===== src/rtl/ldl_round_mux.sv =====
// Output stage of the round-priority arbiter: steers the granted channel into a
// 2-entry buffer and holds the grant until the last beat of a multi-beat packet.
module ldl_round_mux #(
  parameter  int BIN_WIDTH  = 3,
  parameter  int DATA_WIDTH = 8,
  localparam int REQ_WIDTH  = 1 << BIN_WIDTH
) (
  input  logic                                 clk,
  input  logic                                 rst_n,
  input  logic                                 arb_valid,
  input  logic [BIN_WIDTH-1:0]                 arb_bin,
  input  logic [REQ_WIDTH-1:0]                 arb_hot,
  output logic                                 arb_ready,
  input  logic [REQ_WIDTH-1:0]                 in_valid,
  input  logic [REQ_WIDTH-1:0][DATA_WIDTH-1:0] in_data,
  input  logic [REQ_WIDTH-1:0]                 in_last,
  output logic [REQ_WIDTH-1:0]                 in_ack,
  output logic                                 out_valid,
  input  logic                                 out_ready,
  output logic [DATA_WIDTH-1:0]                out_data,
  output logic [BIN_WIDTH-1:0]                 out_bin,
  output logic                                 out_last
);

  typedef enum logic {IDLE, LOCK} state_e;

  typedef struct packed {
    logic [DATA_WIDTH-1:0] data;
    logic [BIN_WIDTH-1:0]  bin;
    logic                  last;
  } beat_t;

  state_e               state_q, state_d;
  logic [BIN_WIDTH-1:0] lock_bin_q, lock_bin_d;
  logic [1:0]           count_q, count_d;
  logic                 wr_ptr_q, rd_ptr_q;
  beat_t                mem_q [2];

  logic                 space;
  logic                 grant_push;
  logic                 lock_push;
  logic                 push;
  logic                 pop;
  logic [BIN_WIDTH-1:0] push_bin;
  beat_t                push_beat;

  always_comb begin
    space      = (count_q < 2'd2);
    // rst_n gates the handshakes so nothing is offered while reset is held
    arb_ready  = rst_n && (state_q == IDLE) && space;
    grant_push = arb_ready && arb_valid;
    lock_push  = rst_n && (state_q == LOCK) && in_valid[lock_bin_q] && space;
    push       = grant_push || lock_push;
    pop        = out_valid && out_ready;

    push_bin       = (state_q == IDLE) ? arb_bin : lock_bin_q;
    push_beat.data = in_data[push_bin];
    push_beat.bin  = push_bin;
    push_beat.last = in_last[push_bin];

    in_ack = '0;
    if (grant_push) begin
      in_ack = arb_hot;
    end else if (lock_push) begin
      in_ack[lock_bin_q] = 1'b1;
    end

    state_d    = state_q;
    lock_bin_d = lock_bin_q;
    if (grant_push) begin
      lock_bin_d = arb_bin;
      state_d    = in_last[arb_bin] ? IDLE : LOCK;
    end else if (lock_push && in_last[lock_bin_q]) begin
      state_d = IDLE;
    end

    count_d = count_q;
    case ({push, pop})
      2'b10:   count_d = count_q + 2'd1;
      2'b01:   count_d = count_q - 2'd1;
      default: count_d = count_q;
    endcase
  end

  always_ff @(posedge clk or negedge rst_n) begin
    if (!rst_n) begin
      state_q    <= IDLE;
      lock_bin_q <= '0;
      count_q    <= '0;
      wr_ptr_q   <= 1'b0;
      rd_ptr_q   <= 1'b0;
      for (int unsigned i = 0; i < 2; i++) begin
        mem_q[i] <= '0;
      end
    end else begin
      state_q    <= state_d;
      lock_bin_q <= lock_bin_d;
      count_q    <= count_d;
      if (push) begin
        mem_q[wr_ptr_q] <= push_beat;
        wr_ptr_q        <= ~wr_ptr_q;
      end
      if (pop) begin
        rd_ptr_q <= ~rd_ptr_q;
      end
    end
  end

  assign out_valid = (count_q != 2'd0);
  assign out_data  = mem_q[rd_ptr_q].data;
  assign out_bin   = mem_q[rd_ptr_q].bin;
  assign out_last  = mem_q[rd_ptr_q].last;

endmodule


===== config.mk =====
export PLATFORM = asap7
export DESIGN_NAME = ldl_round_mux
export DESIGN_NICKNAME = d
export VERILOG_FILES = /design/src/rtl/ldl_round_mux.sv
export SDC_FILE = /design/constraint.sdc
export NUM_CORES = 1
export LEC_CHECK = 0
export ABC_AREA = 0
export BUFFER_PORTS_ARGS = -buffer_cell BUFx2_ASAP7_75t_R
export CAP_MARGIN = 20
export CELL_PAD_IN_SITES_DETAIL_PLACEMENT = 1
export CELL_PAD_IN_SITES_GLOBAL_PLACEMENT = 1
export CORE_ASPECT_RATIO = 0.7
export CORE_MARGIN = 1.5
export CORE_UTILIZATION = 25
export CORNER = BC
export DETAILED_ROUTE_END_ITERATION = 10
export GPL_TIMING_DRIVEN = 0
export MAX_ROUTING_LAYER = M5
export PLACE_DENSITY_LB_ADDON = 0.3
export SYNTH_ARGS = -nofsm -noshare
export SYNTH_HDL_FRONTEND = slang
export SYNTH_SLANG_ARGS = --single-unit

===== constraint.sdc =====
# times in ps, capacitances in fF
create_clock -name clk -period 750 [get_ports clk]
set_clock_uncertainty 15 [all_clocks]
set_input_delay 112.5 -clock clk [delete_from_list [all_inputs] [get_ports clk]]
set_output_delay 112.5 -clock clk [all_outputs]
set_load 1 [all_outputs]

==> results.md, run 1 <==
- Status: complete, no violations
- Tmin final: 421 ps
- Yosys top cell area share: 0.251
- Reg2reg setup slack: 485 ps
- Sequential Area: 12.1 µm²
- Initial Utilization: 0.257
- Pins over their slew limit: 0
- Part of the cycle the worst path needs: 0.561
- Root Buffer: BUFx4
- Avg Vias per Cell: 7.50
- Total clock sinks: 32
- Synth unique cells: 28
- R2R depth: 9
- Mapped Cells: 402
- R2r endpoint: mem_q[17]$_DFFE_PN0P_
- Global-route wire length before repair: 2.61 mm
- Routed wire length: 1.80 mm
- PwrDens: 11600 mW/mm²
- Die outline height: 14.6 µm
- Final HPWL DP: 1.45 mm
- Peak supply drop: 3290 µV
- Area leader, netlist: DFFASRHQNx1
- PnR Total Power: 0.712 mW
- Filler cells: 1184
- Worst slew pin tran: 127 ps
- Slew headroom: 0.603
- Synth area leaders: DFFASRHQNx1 25%, OA21x2 14%, OR2x2 11%
- IO Pins: 117
- Area Growth Syn to Fin: 27.2%
- Ant. Diodes: 0
- # hold bufs at CTS: 0
- Dpl cell area: 60.5 µm²
- Critical path peak fanout: 34
- Initial DRC count: 96
- Row cnt: 42
- Vias in the first global route: 4599
- Post-DR wirelength/cell: 2.80 µm
- Largest net degree at the start of global routing: 35
- Resized Gates After CTS: 0
- Setup crit start kind: input port
- Post-DRT Antenna Nets: 0
- Crit path capture: in_ack[2]
- Fmax achieved: 2380 MHz
- RSZ-0062 raised after global routing: no
- Longest Clk Path Bufs: 2
- Final hold violations: 0
- # DRC: 0
- Seq/Total Area, Yosys: 0.251
- Die footprint: 287 µm²
- Most common cell after layout, fill and taps aside: BUFx2
- Share of post-route cells with drive strength above 1: 0.577
- Synthesized area per cell: 0.120 µm²
- Most used DFF post-synth: DFFASRHQNx1
- CP Capture Type: output pin
- Overflow after GRT: 0
- GRT Total Usage: 0.0957
- Via count: 4803
- Final TNS setup: 0 ps
- Max-cap violations: 0
- Ys async rst share: 1.00
- Postcts setup bufs: 0
- HP Class: flop to flop
- H-tree depth reported by CTS: 2
- #FFs+latches synth: 32
- Critical Path Start: rst_n
- Core ar.: 188 µm²
- Synthesis Warnings: 1
- DRT Pass-1 Iters: 4
- CTS Buf Count: 5
- Crit path kind: input port to output pin
- Placer Congestion: 0.623
- Skew-Pair Late Insertion Delay: 41 ps
- Leakage dissipation: 37.9 nW
- Post-layout instance area: 61.4 µm²
- Hold slack final: 25.2 ps
- Worst r2r src: state_q$_DFFE_PN0P_
- Multi-input gate area: 32.4 µm²
- Final #Nets: 651
- CTS tree: built
- Reg clk slew, reported paths: 15 ps
- Most frequent cells in the layout: 140 x BUFx2, 65 x OA21x2, 63 x OR2x2
- WP data required: 623 ps
- Die width: 19.6 µm
- CP arrival: 293 ps
- Setup-failing EPs final: 0
- Syn Std Cell Area: 48.3 µm²
- IO Port Bufs: 116
==> state kept, by name, summed over array words and instances (netlist names) <==
signal / cells
count_q: 2
lock_bin_q: 3
mem_q: 24
rd_ptr_q: 1
state_q: 1
wr_ptr_q: 1
==> worst min path at each step <==
stage	start	end	slack [ps]	depth (start not counted)
global route	mem_q[2]$_DFFE_PN0P_	mem_q[2]$_DFFE_PN0P_	26	1
floorplan	mem_q[2]$_DFFE_PN0P_	mem_q[2]$_DFFE_PN0P_	23	1
CTS	mem_q[2]$_DFFE_PN0P_	mem_q[2]$_DFFE_PN0P_	25	1
finish	mem_q[2]$_DFFE_PN0P_	mem_q[2]$_DFFE_PN0P_	25	1
detailed placement	mem_q[2]$_DFFE_PN0P_	mem_q[2]$_DFFE_PN0P_	25	1
global placement	mem_q[1]$_DFFE_PN0P_	mem_q[1]$_DFFE_PN0P_	24	1
==> kinds of logic (layout without fill, tap and decap cells) <==
family,Yosys count,count (layout),synth area share
compound gates,156,156,0.357
simple gates,155,155,0.301
buf+inv,54,177,0.0764
flops,32,32,0.251
xor+xnor,4,4,0.0136
other cells,1,32,0.000906
==> metrics by stage <==
| step | util | worst slack, ps | instances |
|---|---|---|---|
| after global placement | 0.322 | 330 | 633 |
| after floorplan | - | 380 | 433 |
| final | 0.327 | 329 | 640 |
| after global routing | 0.327 | 322 | 640 |
| after detailed placement | 0.322 | 330 | 633 |
| after CTS | 0.327 | 329 | 640 |
==> where the power goes <==
part           total, mW  internal [mW]  switching [mW]  leakage [nW]
Combinational      0.520          0.274           0.246          33.3
Sequential         0.142          0.116          0.0252          3.87
Clock             0.0500         0.0279          0.0222         0.685
==> layout make-up <==
| class | count | share of cell area |
|---|---|---|
| plain buffers | 34 | 0.0456 |
| clock buffers | 7 | 0.0140 |
| inverters | 20 | 0.0145 |
| multi-input cells | 315 | 0.528 |
| flip-flops and latches | 32 | 0.198 |
| well taps | 84 | 0.0399 |
| tie cells | 32 | 0.0228 |
| repair buffers | 116 | 0.138 |
==> routing by layer <==
| layer | part of all wire | GRT usage | up-vias | wire length (µm) |
|---|---|---|---|---|
| M7 | 0 | - | - | 0 |
| M6 | 0 | - | 0 | 0 |
| M5 | 0.041 | 0.0160 | 0 | 73 |
| M4 | 0.12 | 0.0320 | 67 | 212 |
| M3 | 0.42 | 0.131 | 357 | 748 |
| M2 | 0.42 | 0.181 | 2632 | 761 |
| M1 | - | - | 1747 | - |
==> Yosys cell counts (10+ instances only) <==
cell type and count:
AO221x1 18, AO21x1 19, BUFx2 24, DFFASRHQNx1 32, NAND2x1 17, OA21x2 65, OR2x2 63, AND3x1 10
AND2x2 15, OR3x1 20, AO32x1 30, OA211x2 14, INVx1 19
==> worst max-delay path, stage by stage <==
cell     delay, ps
BUFx2           39
AND2x2          34
OA211x2         29
BUFx6f          15
AND2x2          16
AO32x1          22
BUFx2           14
Power figures use the tool's default switching activity.
==> run 2: changes to the inputs <==
ABC_AREA = 1   (was 0)
clock period = 380 ps   (was 750 ps; I/O delays follow)
==> run 2 against run 1 <==
Against the previous run:
- die area increased by 5.1%
- power rose by 98%
- worst setup slack got worse by 260 ps
- wire length shrank 16%
- flip-flop and latch count unchanged
- critical path depth did not move
- largest power group unchanged
==> results.md, run 2 <==
- Top reg by flops: mem_q
- Pins over their slew limit: 0 (unchanged)
- H-tree depth reported by CTS: 2 (unchanged)
- Critical Path Start: rst_n
- Initial Utilization: 0.259 (+0.00219)
- Synthesis Warnings: 1 (unchanged)
- Synth area leaders: DFFASRHQNx1 24%, OAI21x1 23%, NAND2x1 17%
- Syn Std Cell Area: 51.3 µm² (+6.3%)
- Overflow after GRT: 0 (unchanged)
- CP arrival: 243 ps (-50 ps)
- Yosys top cell area share: 0.236 (-0.0149)
- HP Class: input port to async pin
- CP Capture Type: output pin
- GRT Total Usage: 0.0801 (-0.0156)
- Resized Gates After CTS: 0 (unchanged)
- Final non-filler cell total: 677 (+5.8%)
- IO Pins: 117 (unchanged)
- # hold bufs at CTS: 0 (unchanged)
- RSZ-0062 raised after global routing: no
- Global-route wire length before repair: 2.37 mm (-9.2%)
- Fmax achieved: 3180 MHz
- Post-DRT Antenna Nets: 0 (unchanged)
- Tmin final: 315 ps
- Mapped Cells: 438 (+9.0%)
- Via count: 4410 (-8.2%)
- Avg Vias per Cell: 6.51 (-13%)
- CTS tree: built
- R2r endpoint: mem_q[7]$_DFFE_PN0P_
- IO Port Bufs: 115 (-0.86%)
- Setup crit start kind: input port
- Peak supply drop: 3900 µV (+18%)
- PwrDens: 21900 mW/mm² (+88%)
- Synthesized area per cell: 0.117 µm² (-2.5%)
- #FFs+latches synth: 32 (unchanged)
- Worst slew pin tran: 124 ps (-2.82 ps)
- Final HPWL DP: 1.29 mm (-11%)
- Core ar.: 198 µm² (+5.4%)
- Largest register FFs: 24 (unchanged)
- Most used DFF post-synth: DFFASRHQNx1
- Seq/Total Area, Yosys: 0.236 (-0.0149)
- Total clock sinks: 32 (unchanged)
- Setup-failing EPs final: 0 (unchanged)
- Postcts setup bufs: 0 (unchanged)
- Final TNS setup: 0 ps (unchanged)
- Ys async rst share: 1.00 (unchanged)
- Most frequent cells after synthesis: 101 x NAND2x1, 101 x OAI21x1, 46 x AOI21x1
- Crit path kind: input port to output pin
- Placer Congestion: 0.577 (-7.4%)
- Status: complete, no violations
- Routed wire length: 1.52 mm (-16%)
- Final hold violations: 0 (unchanged)
- Row cnt: 43 (+2.4%)
- R2R depth: 11 (+2)
- Die footprint: 301 µm² (+5.1%)
- Final #Nets: 686 (+5.4%)
- WP data required: 308 ps (-315 ps)
- Part of the cycle the worst path needs: 0.828
- Initial DRC count: 48 (-50%)
- Largest net degree at the start of global routing: 35 (unchanged)
- Ant. Diodes: 0 (unchanged)
- CTS Buf Count: 5 (unchanged)
- Hold slack final: 14.3 ps (-10.9 ps)
- Leakage dissipation: 33.4 nW (-12%)
- Synth unique cells: 26 (-7.1%)
- Reg clk slew, reported paths: 14 ps (about the same)
- Most common cell after layout, fill and taps aside: BUFx2
- # DRC: 0 (unchanged)
- Post-DR wirelength/cell: 2.24 µm (-20%)
- DRT Pass-1 Iters: 4 (unchanged)
- Share of post-route cells with drive strength above 1: 0.298 (-0.280)
- Longest Clk Path Bufs: 2 (unchanged)
- Die outline height: 15.0 µm (+2.5%)
- Worst r2r src: lock_bin_q[0]$_DFFE_PN0P_
- Critical path peak fanout: 34 (unchanged)
- Slew headroom: 0.612 (+0.00882)
- Most frequent cells in the layout: 138 x BUFx2, 101 x NAND2x1, 101 x OAI21x1
- Skew-Pair Late Insertion Delay: 41 ps (about the same)
- Inst Count DP: 670 (+5.8%)
- Top Registers: mem_q x24, lock_bin_q x3, count_q x2
- Area leader, netlist: DFFASRHQNx1
- Max-cap violations: 0 (unchanged)
- Reg2reg setup slack: 124 ps (-361 ps)
- Die width: 20.1 µm (+2.6%)
- Vias in the first global route: 4352 (-5.4%)
- Root Buffer: BUFx4
- Area Growth Syn to Fin: 25.5%
[run 2: layer usage]
| layer | vias up | wire length [µm] | track usage |
|---|---|---|---|
| M1 | 1716 | - | - |
| M2 | 2405 | 667 | 0.150 |
| M3 | 218 | 623 | 0.106 |
| M4 | 71 | 143 | 0.0267 |
| M5 | 0 | 81 | 0.0206 |
| M6 | 0 | 0 | - |
| M7 | - | 0 | - |
[run 2: stage by stage]
step                      instance area [µm²]   util  setup slack [ps]  power, mW
after global placement                   63.5  0.321              70.2       1.31
after floorplan                          52.6      -               140       1.13
after detailed placement                 63.5  0.321              69.2       1.32
after global routing                     64.4  0.325              55.8       1.48
final                                    64.4  0.325              65.2       1.41
after CTS                                64.4  0.325              69.1       1.42
[run 2: power by group]
part / internal [mW] / leakage (nW) / switching, mW
Clock: 0.0525 / 0.652 / 0.0426
Combinational: 0.380 / 29.2 / 0.706
Sequential: 0.197 / 3.57 / 0.0290
Total: 0.629 / 33.4 / 0.777
[run 2: worst max-delay path by stage]
stage                                       end  slack, ps
after floorplan           mem_q[16]$_DFFE_PN0P_        140
final                                 in_ack[0]         65
after detailed placement              in_ack[3]         69
after global placement                in_ack[0]         70
after CTS                             in_ack[1]         69
after global routing                  in_ack[2]         56
[run 2: cell type report]
class	count	area (µm²)
Tie cell	32	1.40
Sequential cell	32	12.1
Timing Repair Buffer	115	8.38
Buffer	33	2.92
Fill cell	1214	134
Clock buffer	7	0.816
Multi-Input combinational cell	330	34.3
Inverter	42	1.92
Tap cell	86	2.51
[run 2: kinds of logic (layout without fill, tap and decap cells)]
family                 count (synthesis)  after routing  share of synthesized area
other                                  1             32                   0.000853
flip-flops                            32             32                      0.236
XOR/XNOR                               3              3                    0.00938
buffers and inverters                 75            197                     0.0944
AND/OR/NAND/NOR                      147            147                      0.257
AO/OA/AOI/OAI                        180            180                      0.402
[run 2: critical path, stage by stage]
cell and delay (ps):
BUFx2 45, AND3x1 25, BUFx3 15, AND2x2 19
BUFx2 25, AO22x1 22, BUFx2 14
